[config.mk]
export PLATFORM = ihp-sg13g2
export DESIGN_NAME = shift_add_controller
export DESIGN_NICKNAME = d
export VERILOG_FILES = /design/src/rtl/mult_pkg.sv /design/src/rtl/shift_add_controller_iter_counter.sv /design/src/rtl/shift_add_controller.sv
export SDC_FILE = /design/constraint.sdc
export NUM_CORES = 1
export LEC_CHECK = 0
export ABC_AREA = 1
export ABC_CLOCK_PERIOD_IN_PS = 1200
export BUFFER_PORTS_ARGS = -buffer_cell sg13g2_buf_2
export CORE_AREA = 30 30 93 96
export CTS_CLUSTER_SIZE = 5
export DETAILED_ROUTE_END_ITERATION = 12
export DIE_AREA = 0 0 123 126
export GPL_ROUTABILITY_DRIVEN = 1
export PLACE_DENSITY = 0.43
export SYNTH_ARGS = -nofsm -noshare
export SYNTH_HDL_FRONTEND = slang
export SYNTH_SLANG_ARGS = --single-unit
[constraint.sdc]
create_clock -name i_clock -period 1.2 [get_ports i_clock]
set_input_delay 0.06 -clock i_clock [delete_from_list [all_inputs] [get_ports i_clock]]
set_output_delay 0.06 -clock i_clock [all_outputs]
set_load 0.03 [all_outputs]
[src/rtl/mult_pkg.sv]
// Shared definitions for the 8-bit shift-add multiplier: operand width and controller states.
package mult_pkg;

    localparam int MULT_WIDTH = 8;

    typedef enum logic [2:0] {
        IDLE  = 3'd0,
        LOAD  = 3'd1,
        ADD   = 3'd2,
        SHIFT = 3'd3,
        DONE  = 3'd4
    } ctrl_state_t;

endpackage

[src/rtl/shift_add_controller_iter_counter.sv]
// Iteration counter: clear, increment, saturate at WIDTH; o_tc flags the final iteration.
// Count updates one cycle after i_clear/i_inc; no backpressure.
module iter_counter #(
    parameter int WIDTH = 8,
    parameter int CW    = $clog2(WIDTH + 1)
) (
    input  logic          i_clock,
    input  logic          i_reset,
    input  logic          i_clear,
    input  logic          i_inc,
    output logic [CW-1:0] o_count,
    output logic          o_tc
);

    logic [CW-1:0] r_count;

    always_ff @(posedge i_clock or negedge i_reset) begin
        if (!i_reset) begin
            r_count <= '0;
        end else if (i_clear) begin
            r_count <= '0;
        end else if (i_inc && (r_count != CW'(WIDTH))) begin
            r_count <= r_count + 1'b1;
        end
    end

    assign o_count = r_count;
    assign o_tc    = (r_count == CW'(WIDTH - 1));

endmodule

[src/rtl/shift_add_controller.sv]
// Shift-add multiplier sequencer: start -> load, WIDTH add/shift pairs, done pulse (2*WIDTH+2 cycles).
// start is only honoured in IDLE/DONE; held start chains operations with no idle gap.
module shift_add_controller
    import mult_pkg::*;
#(
    parameter  int WIDTH = MULT_WIDTH,
    localparam int CW    = $clog2(WIDTH + 1)
) (
    input  logic          i_clock,
    input  logic          i_reset,
    input  logic          i_start,
    input  logic          i_q0,
    output logic          o_load,
    output logic          o_add,
    output logic          o_shift,
    output logic          o_ready,
    output logic          o_done,
    output logic [CW-1:0] o_bit_count
);

    ctrl_state_t r_state;
    ctrl_state_t w_next;
    logic        w_clear;
    logic        w_inc;
    logic        w_tc;

    iter_counter #(
        .WIDTH (WIDTH),
        .CW    (CW)
    ) u_iter_counter (
        .i_clock (i_clock),
        .i_reset (i_reset),
        .i_clear (w_clear),
        .i_inc   (w_inc),
        .o_count (o_bit_count),
        .o_tc    (w_tc)
    );

    always_ff @(posedge i_clock or negedge i_reset) begin
        if (!i_reset) begin
            r_state <= IDLE;
        end else begin
            r_state <= w_next;
        end
    end

    always_comb begin
        w_next  = IDLE;
        o_load  = 1'b0;
        o_add   = 1'b0;
        o_shift = 1'b0;
        o_ready = 1'b0;
        o_done  = 1'b0;
        w_clear = 1'b0;
        w_inc   = 1'b0;
        case (r_state)
            IDLE: begin
                o_ready = 1'b1;
                w_next  = i_start ? LOAD : IDLE;
            end
            LOAD: begin
                o_load  = 1'b1;
                w_clear = 1'b1;
                w_next  = ADD;
            end
            ADD: begin
                // Cycle is spent even when q0=0 so latency is operand-independent.
                o_add  = i_q0;
                w_next = SHIFT;
            end
            SHIFT: begin
                o_shift = 1'b1;
                w_inc   = 1'b1;
                w_next  = w_tc ? DONE : ADD;
            end
            DONE: begin
                o_done = 1'b1;
                w_next = i_start ? LOAD : IDLE;
            end
            default: begin
                w_next = IDLE;
            end
        endcase
    end

endmodule

After elaboration in Yosys (flattened, before gate mapping)
Cells that the tools add are included.

storage, ports and cells
  bits in registers = 7
  bits in latches = 0
  RAM bits = 0
  memory bits (read-only) = 0
  bits of input ports = 4
  output and inout port bits = 9
  memories = 0

operators by class
  add/subtract/negate cells = 1
  multipliers = 0
  divide/modulo/power cells = 0
  magnitude comparators = 0
  equality and inequality tests = 6
  shift-type cells = 0
  muxes and demuxes = 10
  bitwise gates (word level) = 0
  reduce and logical (&&, ||, !) cells = 4

operators by type and width
  operator                                        count
  one-hot mux 3 bit (4 select lines)              1
  2-to-1 mux 4 bit                                2
  == test 3 x 2 -> 1 bit (second input constant)  2
  2-to-1 mux 1 bit                                6
  adder 4 x 1 -> 4 bit (second input constant)    1
  == test 4 x 3 -> 1 bit (second input constant)  1
  inequality test 4 bit (second input constant)   1
  == test 3 x 1 -> 1 bit (second input constant)  1
  == test 3 bit (second input constant)           1
  zero test 3 bit                                 1
  2-to-1 mux 3 bit                                1
  nonzero test 2 bit                              1
  OR reduction 2 bit                              1
  logical AND 1 bit                               1

Logic depth before layout (Yosys ltp)
Gate-level depths: netlist (run 1).

  word-level depth = 5
  gate-level depth with buffers = 6
  mapped depth without buffers = 6

Modules after synthesis
A second synthesis (run 1) with hierarchy kept.

second synthesis, totals
  cell total of the unflattened synthesis = 44
  area total of the unflattened synthesis = 687.7 µm²

modules (own cells, without submodules)
  module                times used  cells each  area each (µm²)
  iter_counter          1           24          381.0
  shift_add_controller  1           20          306.6

Worst setup path before layout (run 1)
No wires, ideal clock.

  path kind = register to register
  start point = register u_iter_counter.r_count[0], in the netlist u_iter_counter.o_count[0]
  end point = register u_iter_counter.r_count[3], in the netlist u_iter_counter.o_count[3]
  library setup time = 0.120 ns
  arrival = 0.664 ns
  data required time = 1.080 ns
  slack = 0.416 ns
  cell stages (with the launch flop) = 6
  clock period less this slack = 0.784 ns
  cells stage by stage = dfrbpq_1 nand3_1 nand2_1 nand3_1 nand2_1 nand2_2

on the way
  cells in the longest elaborated chain, start to end = 3
  elaborated cells between the ends (all ways) = 6

RTL lines
  element                                                               RTL line                                                                          text
  from (decl)                                                           shift_add_controller_iter_counter.sv:15                                           logic [CW-1:0] r_count;
  from (signal assigned)                                                shift_add_controller_iter_counter.sv:23                                           r_count <= r_count + 1'b1;
  adder 4 x 1 -> 4 bit / inequality test 4 bit (equally long branches)  shift_add_controller_iter_counter.sv:23, shift_add_controller_iter_counter.sv:22
  2-to-1 mux 4 bit / logical AND 1 bit (equally long branches)          shift_add_controller_iter_counter.sv:22                                           end else if (i_inc && (r_count != CW'(WIDTH))) begin
  2-to-1 mux 4 bit / nonzero test 2 bit (equally long branches)         --

Parallel ways exist; a longest one is shown, timed or not. The select of a mux whose other input is x is not followed.
A chain may end at the register's enable or synchronous reset.

Worst setup path in the final report (run 1)
  start point = register r_state[1]
  end point = output o_add

on the way
  cells in the longest elaborated chain, start to end = 2

RTL lines
  element                 RTL line                    text
  from (decl)             shift_add_controller.sv:21  ctrl_state_t r_state;
  from (signal assigned)  shift_add_controller.sv:43  r_state <= w_next;
  == test 3 x 2 -> 1 bit  shift_add_controller.sv:56  case (r_state)
  2-to-1 mux 1 bit        shift_add_controller.sv:56
  to (decl)               shift_add_controller.sv:14  output logic o_add,

No other way between the ends.

==> impl_metrics.py, run 1 <==
metrics = {
    "outcome": {
        "status": "completed",
    },
    "floorplanning": {
        "start_util_pct": 16.7,
        "io_pins": 13,
        "die_h_um": 126,
        "rows": 17,
        "die_area_um2": 15500,
        "coreArea_um2": 4010,
        "n_tap_cell": 0,
        "dieWidth_um": 123,
    },
    "job": {
        "cap_violations": 0,
    },
    "finish": {
        "final_nets": 66,
        "fin_util_pct": 20.2,
        "final.fill_count": 304,
        "fin_cells": 61,
        "syn2layout_area_growth_pct": 21.1,
        "antenna_cells": 0,
        "drive_above_1_share_pct": 36.1,
    },
    "placement": {
        "dp.cells": 57,
        "gp_congestion": 0.485,
        "portBuffers": 12,
        "dp_hpwl_um": 1210,
    },
    "sta": {
        "min_period_over_period_pct": 71.6,
        "rsz0062_at_grt": "false",
        "fin_skew_ns": 0.00483,
        "final_hold_viol_count": 0,
        "setup_violations": 0,
        "finalSetupTns_ns": 0,
        "fin_crit_ns": 0.859,
        "slew_violations": 0,
        "max_slew_margin_pct": 94.4,
        "fmax_mhz": 1160,
        "drv_fanout": 0,
        "worst_pin_slew_ns": 0.141,
    },
    "grt": {
        "grtUsageTotal_pct": 1.35,
        "grt_pass1_vias": 355,
        "overflow": 0,
        "grt_pass1_wl_um": 2140,
        "grt_max_degree": 8,
        "grt_antenna_before_repair": 0,
    },
    "synthesis": {
        "yosys.area_share.simple_pct": 35.8,
        "synth-xor-area-share_pct": 0,
        "synth_comb_area_leader": "simple AND/OR/NAND/NOR gates",
        "synthMuxAreaShare_pct": 0,
        "synth.cell_area_um2": 670,
        "synth.area.top_cells": "dfrbpq_1 51%, nand2_1 8.7%, nand3_1 6.8%, o21ai_1 5.4%, inv_1 3.3%",
        "synth-seq-cells": 7,
        "synthCells": 45,
        "synth_top_area_cell": "dfrbpq_1",
        "yosysWarnings": 1,
        "synth_cell_types": 16,
        "ys_seq_area_share_pct": 51.2,
        "avgSynthCellArea_um2": 14.9,
        "syn_nets": 49,
        "netlist.area_leader.share_pct": 51.2,
        "synth-compound-area-share_pct": 5.42,
    },
    "setup_path": {
        "cp.arrival_ns": 0.80,
        "max_stage_delay_ns": 0.25,
        "crit_path_end_kind": "primary output",
        "path_class": "reg -> out",
        "critical_path.slowest_cell": "dfrbpq_1",
        "crit_required_ns": 1.14,
        "worstPathCellList": "inv_4 -> nor3_1 -> inv_1 -> nor2b_1 -> buf_2",
        "startpoint_type": "register",
        "cp_max_fo": 6,
    },
    "cts": {
        "cts.sinks": 7,
        "clockBufferDepth": 2,
        "cts_tree": "built",
        "htree_num_levels": 1,
        "numCtsBuffers": 3,
        "clk_pin_slew_worst_paths_ns": 0.05,
        "cts_hold_buf": 0,
        "clk_latency_ns": 0.15,
        "postCtsSetupRepairBufs": 0,
        "cts_resized": 0,
        "cts_root_buf": "buf_2",
    },
    "routing": {
        "drt_iter0_markers": 3,
        "routedWlPerCell_um": 23.5,
        "drc_errors": 0,
        "finalWirelength_um": 1430,
        "ant_nets": 0,
        "num_vias": 319,
        "drt-vias-per-instance": 5.23,
        "drtPass1Iterations": 2,
    },
    "min_path": {
        "hp-class": "in -> reg",
    },
    "power": {
        "p_seq_share_pct": 49.3,
        "ir_drop_mv": 1.83,
        "clkPwrFrac_pct": 10.4,
        "p_leak_nw": 200,
        "combPwrFrac_pct": 40.3,
        "p_switching_w": 0.000381,
        "power.density_nw_per_um2": 1250,
        "switching_share_pct": 37.7,
        "p_int_w": 0.000631,
    },
}
power by group through the flow:
stage	registers [W]	logic [W]	clock network, W
4_1_cts	0.000501	0.000418	0.000109
2_1_floorplan	0.000530	0.000249	0
6_report	0.000499	0.000408	0.000105
3_3_place_gp	0.000505	0.000418	0
5_1_grt	0.000510	0.000451	0.000115
3_5_place_dp	0.000505	0.000416	0
kinds of logic after synthesis:
family	after synthesis
AO/OA/AOI/OAI	4
buffers and inverters	7
flip-flops	7
AND/OR/NAND/NOR	27
final timing paths:
path / slack [ns] / depth (start not counted) / endpoint / from
setup / recovery: 0.34 / 5 / o_add / r_state[1]$_DFF_PN0_
hold / removal: 0.09 / 3 / r_state[0]$_DFF_PN0_ / i_start
setup reg to reg: 0.41 / 5 / u_iter_counter.o_count[3]$_DFFE_PN0P_ / u_iter_counter.o_count[0]$_DFFE_PN0P_
hold reg to reg: 0.34 / 2 / u_iter_counter.o_count[1]$_DFFE_PN0P_ / u_iter_counter.o_count[1]$_DFFE_PN0P_
max in group asynchronous: 1.02 / 1 / u_iter_counter.o_count[1]$_DFFE_PN0P_ / i_reset
min in group asynchronous: 0.15 / 1 / r_state[1]$_DFF_PN0_ / i_reset
final cells by class:
| cell class | count | area, um2 | area share (%) |
|---|---|---|---|
| inverter | 7 | 50.8 | 6.26 |
| sequential | 7 | 343 | 42.3 |
| clock buffer | 3 | 27.2 | 3.36 |
| clock inverter | 1 | 5.44 | 0.671 |
| timing repair buffer | 12 | 109 | 13.4 |
| multi-input combinational | 31 | 276 | 34.0 |
critical path, delay by kind of cell, from the launching register on:
family | cells | cell delay, ns
buffers and inverters | 3 | 0.25
flip-flops | 1 | 0.25
AND/OR/NAND/NOR | 2 | 0.14
stage by stage:
stage	setup WS, ns	total power (W)	instance area (um2)	hold WS [ns]
2_1_floorplan	0.416	0.000779	670	0.157
3_3_place_gp	0.416	0.000923	778	0.241
3_5_place_dp	0.423	0.000922	778	0.244
4_1_cts	0.320	0.00103	811	0.0829
5_1_grt	0.263	0.00108	811	0.0887
6_report	0.341	0.00101	811	0.0901
sequential cells by signal, summed over array words and instances, names as in the netlist:
signal / flops
u_iter_counter.o_count: 4
r_state: 3
synth_stat cells:
library cell,instances
nand3b_1,1
and3_1,1
o21ai_1,4
nand3_1,5
and2_1,1
inv_4,2
nand2_1,8
nor2b_1,1
nor2_2,2
nor2_1,3
nand2_2,2
nor3_1,2
nand2b_1,1
inv_1,4
inv_2,1
dfrbpq_1,7
metal layers:
layer | GRT usage [%] | vias up | part of all wire [%] | wire length (um)
Metal3 | 2.21 | 4 | 44 | 630
Metal1 | - | 182 | - | -
Metal4 | 0 | 0 | 0.98 | 14
Metal5 | 0 | - | 0 | 0
Metal2 | 3.32 | 133 | 55 | 786
layout by cell type (no fill, tap or decap), drive strengths merged:
master / n
nand2: 10
o21ai: 4
nand3: 5
nand2b: 1
buf: 15
nor3: 2
nor2: 5
nor2b: 1
dfrbpq: 7
and3: 1
and2: 1
inv: 8
nand3b: 1
(Power assumes the default switching activity.)
==> inputs of run 2 (changes only) <==
--- a/config.mk
+++ b/config.mk
@@ -6,7 +6,7 @@
 export NUM_CORES = 1
 export LEC_CHECK = 0
 export ABC_AREA = 1
-export ABC_CLOCK_PERIOD_IN_PS = 1200
+export ABC_CLOCK_PERIOD_IN_PS = 800
 export BUFFER_PORTS_ARGS = -buffer_cell sg13g2_buf_2
 export CORE_AREA = 30 30 93 96
 export CTS_CLUSTER_SIZE = 5
==> constraint.sdc (replaced) <==
create_clock -name i_clock -period 0.8 [get_ports i_clock]
set_input_delay 0.04 -clock i_clock [delete_from_list [all_inputs] [get_ports i_clock]]
set_output_delay 0.04 -clock i_clock [all_outputs]
set_load 0.03 [all_outputs]
==> run 2 against run 1 <==
Effect of this change:
- global-route usage up 0.058 points
- die area unchanged
- critical path type unchanged
- worst setup slack worse by 0.31 ns
- clock skew barely moved
- sequential share of layout area shrank 4.4 points
- largest power group is now combinational logic
- routed wire length increased by 11%
- via count increased by 14%
- sequential power is 48% higher
==> impl_metrics.py, run 2 (same netlist as run 1, synthesis figures left out) <==
metrics = {
    "outcome": {
        "status": "completed",
    },
    "min_path": {
        "hold_depth": 3,
        "hold_end": "r_state[0]$_DFF_PN0_",
        "hp-class": "in -> reg",
        "holdCritStartpoint": "i_start",
    },
    "routing": {
        "drc_errors": 0,
        "num_vias": 364,
        "ant_nets": 0,
        "drt_iter0_markers": 18,
        "top_layer": "Metal4",
        "drtPass1Iterations": 3,
        "wl_metal3_um": 672,
        "wl_metal2_um": 890,
        "finalWirelength_um": 1590,
        "routedWlPerCell_um": 22.8,
        "wl_metal4_um": 30,
        "drt-vias-per-instance": 5.20,
    },
    "finish": {
        "drive_above_1_share_pct": 40.0,
        "largest_reg_flops": 4,
        "final_cell_mix": "13 x buf_2, 9 x buf_1, 6 x nand2_1",
        "fin_cells": 70,
        "final_area_um2": 920,
        "final_nets": 75,
        "final.fill_count": 305,
        "syn2layout_area_growth_pct": 37.4,
        "final_common_cell": "buf_2",
        "antenna_cells": 0,
    },
    "floorplanning": {
        "start_util_pct": 16.7,
        "coreArea_um2": 4010,
        "rows": 17,
        "io_pins": 13,
        "die_h_um": 126,
        "n_tap_cell": 0,
        "dieWidth_um": 123,
        "die_area_um2": 15500,
    },
    "setup_path": {
        "crit_required_ns": 0.76,
        "critical_path.slowest_cell": "dfrbpq_2",
        "worstPathCellList": "inv_4 -> nor3_1 -> inv_1 -> nor2b_1 -> buf_2",
        "worstRegToRegCells": 7,
        "startpoint_type": "register",
        "max_stage_delay_ns": 0.20,
        "cp.arrival_ns": 0.73,
        "reg2reg_to": "u_iter_counter.o_count[3]$_DFFE_PN0P_",
        "crit_path_end_kind": "primary output",
        "cp_max_fo": 6,
        "path_class": "reg -> out",
        "r2r_start": "r_state[0]$_DFF_PN0_",
        "regToRegSetupSlack_ns": 0.04,
    },
    "grt": {
        "grt_pass1_wl_um": 2200,
        "grt_antenna_before_repair": 0,
        "grt_pass1_vias": 342,
        "overflow": 0,
        "grtUsageTotal_pct": 1.40,
        "grt_max_degree": 8,
    },
    "cts": {
        "htree_num_levels": 1,
        "numCtsBuffers": 3,
        "cts_root_buf": "buf_2",
        "clk_pin_slew_worst_paths_ns": 0.04,
        "clk_latency_ns": 0.16,
        "clockBufferDepth": 2,
        "cts_tree": "built",
        "cts.sinks": 7,
    },
    "sta": {
        "setup_violations": 0,
        "hold_ws_ns": 0.0748,
        "drv_fanout": 0,
        "rsz0062_at_grt": "true",
        "fmax_mhz": 1290,
        "fin_skew_ns": 0.00469,
        "final_hold_viol_count": 0,
        "fin_crit_ns": 0.773,
        "worst_pin_slew_ns": 0.136,
        "layout_setup_ws_ns": 0.0269,
        "slew_violations": 0,
        "max_slew_margin_pct": 94.6,
        "min_period_over_period_pct": 96.6,
    },
    "placement": {
        "dp_hpwl_um": 1240,
        "placed_area_um2": 793,
        "gp_congestion": 0.485,
        "dp.cells": 59,
        "dp_slack_ns": 0.0660,
        "portBuffers": 12,
    },
    "power": {
        "p_total_w": 0.00172,
        "p_leak_nw": 194,
        "ir_drop_mv": 7.31,
        "power.density_nw_per_um2": 1870,
    },
    "job": {
        "cap_violations": 0,
    },
}
[run 2: timing repair]
item / in CTS / in global routing
pin swaps: 2 / 4
setup buffers: 2 / 5
gates resized for setup: 4 / 6
setup endpoints to repair: 2 / 7
hold buffers: 0 / 0
[run 2: area by class of cell]
class | count | area [um2] | share of cell area, %
repair buffers | 21 | 203 | 22.1
flip-flops and latches | 7 | 348 | 37.9
multi-input cells | 31 | 283 | 30.8
clock buffers | 3 | 27.2 | 2.96
clock inverters | 1 | 5.44 | 0.592
inverters | 7 | 52.6 | 5.72
[run 2: worst max-delay path by stage]
stage,startpoint,to,slack (ns),cells past startpoint
4_1_cts,r_state[1]$_DFF_PN0_,o_add,0.002,5
3_5_place_dp,u_iter_counter.o_count[1]$_DFFE_PN0P_,u_iter_counter.o_count[3]$_DFFE_PN0P_,0.07,5
5_1_grt,r_state[1]$_DFF_PN0_,o_add,-0.03,5
6_report,r_state[1]$_DFF_PN0_,o_add,0.03,5
3_3_place_gp,r_state[0]$_DFF_PN0_,u_iter_counter.o_count[2]$_DFFE_PN0P_,0.06,5
2_1_floorplan,u_iter_counter.o_count[0]$_DFFE_PN0P_,u_iter_counter.o_count[3]$_DFFE_PN0P_,0.02,5
[run 2: critical path: cells and delay by family, from the launching register on]
| family | cells | cell delay (ns) |
|---|---|---|
| simple gates | 2 | 0.14 |
| buf+inv | 3 | 0.23 |
| flops | 1 | 0.20 |
[run 2: per-layer routing]
layer	vias up	track usage, %
Metal1	198	-
Metal2	162	3.65
Metal3	4	2.16
Metal4	0	0
Metal5	-	0
[run 2: metrics by stage]
step / TNS, ns / utilization (%)
floorplan: 0 / -
global placement: 0 / 19.8
detailed placement: 0 / 19.8
CTS: 0 / 21.4
global route: -0.0781 / 22.9
finish: 0 / 22.9
[run 2: power breakdown]
| group | internal (W) | switching (W) | total [W] |
|---|---|---|---|
| clock network | 0.0000779 | 0.0000859 | 0.000164 |
| logic | 0.000351 | 0.000469 | 0.000820 |
| registers | 0.000663 | 0.0000754 | 0.000738 |
==> inputs of run 3 (changes only) <==
--- a/config.mk
+++ b/config.mk
@@ -5,7 +5,6 @@
 export SDC_FILE = /design/constraint.sdc
 export NUM_CORES = 1
 export LEC_CHECK = 0
-export ABC_AREA = 1
 export ABC_CLOCK_PERIOD_IN_PS = 800
 export BUFFER_PORTS_ARGS = -buffer_cell sg13g2_buf_2
 export CORE_AREA = 30 30 93 96
==> run 3 against run 2 <==
Effect of this change:
- combinational power rose by 16%
- utilization rose by 0.77 points
- highest routed layer unchanged
- sequential cell count did not move
- hold slack improved by 0.015 ns
==> impl_metrics.py, run 3 <==
metrics = {
    "sta": {
        "drv_fanout": 0,
        "fin_skew_ns": 0.00473,
        "rsz0062_at_grt": "true",
        "worst_pin_slew_ns": 0.148,
        "fmax_mhz": 1310,
        "slew_violations": 0,
        "min_period_over_period_pct": 95.2,
        "fin_crit_ns": 0.761,
        "max_slew_margin_pct": 94.1,
        "layout_setup_ws_ns": 0.0387,
        "setup_violations": 0,
        "final_hold_viol_count": 0,
    },
    "placement": {
        "portBuffers": 12,
        "dp_hpwl_um": 1270,
        "gp_congestion": 0.511,
        "dp_slack_ns": 0.0230,
        "placed_area_um2": 836,
    },
    "floorplanning": {
        "io_pins": 13,
        "die_h_um": 126,
        "n_tap_cell": 0,
        "die_area_um2": 15500,
        "coreArea_um2": 4010,
        "rows": 17,
        "start_util_pct": 17.1,
        "dieWidth_um": 123,
    },
    "synthesis": {
        "synth.cell_area_um2": 686,
        "synthCells": 44,
        "synthFlopType": "dfrbpq_1",
        "ys_seq_area_share_pct": 50.0,
        "synth-seq-cells": 7,
        "avgSynthCellArea_um2": 15.6,
        "netlist.area_leader.share_pct": 50.0,
        "synthTopCellsByCount": "7 x dfrbpq_1, 5 x nand2_1, 5 x nand2b_1",
        "synth_top_area_cell": "dfrbpq_1",
        "synth_cell_types": 17,
        "syn_nets": 48,
        "yosysWarnings": 1,
        "synth.area.top_cells": "dfrbpq_1 50%, nand2b_1 6.6%, nand2_1 5.3%, o21ai_1 5.3%, nor2_1 4.2%",
        "post-synth-top-count-cell": "dfrbpq_1",
    },
    "power": {
        "p_leak_nw": 195,
        "ir_drop_mv": 7.79,
        "p_total_w": 0.00187,
        "power.density_nw_per_um2": 1960,
    },
    "job": {
        "cap_violations": 0,
    },
    "finish": {
        "syn2layout_area_growth_pct": 38.6,
        "fin_util_pct": 23.7,
        "final_cell_mix": "15 x buf_2, 8 x buf_1, 6 x dfrbpq_1",
        "ff_latch_area_um2": 345,
        "final_common_cell": "buf_2",
        "drive_above_1_share_pct": 36.2,
        "multi_input_area_um2": 332,
        "final_area_um2": 951,
        "antenna_cells": 0,
        "largest_reg_flops": 4,
        "final_nets": 74,
        "final.fill_count": 285,
    },
    "setup_path": {
        "path_class": "reg -> out",
        "cp_num_cells": 4,
        "critical_path.slowest_cell": "dfrbpq_1",
        "crit_required_ns": 0.76,
        "cp_max_fo": 6,
        "crit_path_end_kind": "primary output",
        "cp.arrival_ns": 0.72,
        "worstPathCellList": "buf_2 -> nor2_2 -> and2_1 -> buf_4",
        "max_stage_delay_ns": 0.20,
        "startpoint_type": "register",
        "path_buf_inv": 2,
        "cp_top_family": "buffers and inverters",
        "worstRegToRegCells": 4,
    },
    "grt": {
        "grtUsageTotal_pct": 1.54,
        "grt_max_degree": 8,
        "overflow": 0,
        "grt_pass1_vias": 405,
        "grt_antenna_before_repair": 0,
        "grt_pass1_wl_um": 2530,
    },
    "routing": {
        "drc_errors": 0,
        "drt-vias-per-instance": 5.19,
        "drtPass1Iterations": 4,
        "num_vias": 358,
        "drt_iter0_markers": 17,
        "finalWirelength_um": 1620,
        "ant_nets": 0,
        "routedWlPerCell_um": 23.4,
    },
    "min_path": {
        "hp-class": "in -> reg",
        "hold_depth": 3,
    },
    "cts": {
        "clk_latency_ns": 0.15,
        "cts.sinks": 7,
        "cts_root_buf": "buf_2",
        "numCtsBuffers": 3,
        "htree_num_levels": 1,
        "clockBufferDepth": 2,
        "clk_pin_slew_worst_paths_ns": 0.05,
        "cts_tree": "built",
    },
    "outcome": {
        "status": "completed",
    },
}
==> run 3: worst paths after layout <==
kind,start,end,slack [ns]
worst max-delay path,r_state[1]$_DFF_PN0_,o_done,0.04
max in group asynchronous,i_reset,r_state[1]$_DFF_PN0_,0.64
worst max register to register,r_state[2]$_DFF_PN0_,u_iter_counter.o_count[3]$_DFFE_PN0P_,0.06
worst min-delay path,i_start,r_state[0]$_DFF_PN0_,0.09
worst min register to register,u_iter_counter.o_count[2]$_DFFE_PN0P_,r_state[2]$_DFF_PN0_,0.34
min in group asynchronous,i_reset,u_iter_counter.o_count[0]$_DFFE_PN0P_,0.13
==> run 3: power breakdown <==
| part | internal, W | switching [W] | total (W) |
|---|---|---|---|
| Combinational | 0.000442 | 0.000514 | 0.000955 |
| Sequential | 0.000673 | 0.0000836 | 0.000757 |
| Clock | 0.0000776 | 0.0000759 | 0.000154 |
| Total | 0.00119 | 0.000673 | 0.00187 |
==> run 3: through the flow <==
step / setup TNS, ns / std cells / hold slack, ns
6_report: 0 / 69 / 0.0895
5_1_grt: -0.108 / 69 / 0.0986
4_1_cts: 0 / 69 / 0.0912
3_5_place_dp: 0 / 63 / 0.252
3_3_place_gp: 0 / 63 / 0.244
2_1_floorplan: 0 / 44 / 0.137
==> run 3: timing repair <==
item,in CTS,in global routing
setup endpoints to repair,4,9
setup buffers,2,0
hold buffers,0,0
resized for setup,7,6
gates cloned,0,0
pin swaps,0,0
==> run 3: tightest hold or removal path: stages <==
cell	delay, ns
buf_2	0.06
o21ai_1	0.08
nor2_1	0.03
==> run 3: cells by family (layout without fill, tap and decap cells) <==
family                 after synthesis  in the layout  synth area share [%]
AOI/OAI and AO/OA                    6              6                  8.73
and+or+nand+nor                     27             27                  36.2
buffers and inverters                4             29                  5.03
DFF                                  7              7                  50.0
==> run 3: area by class of cell <==
cell class | instances | share of cell area (%)
inverters | 2 | 1.34
clock inverters | 1 | 0.573
multi-input cells | 33 | 34.9
flip-flops and latches | 7 | 36.3
repair buffers | 23 | 24.0
clock buffers | 3 | 2.86
==> run 3: per-layer routing <==
layer / routed length, um / vias up / track usage [%]
Metal2: 676 / 153 / 2.66
Metal1: - / 203 / -
Metal3: 936 / 2 / 3.38
Metal4: 4 / 0 / 0
Metal5: 0 / - / 0
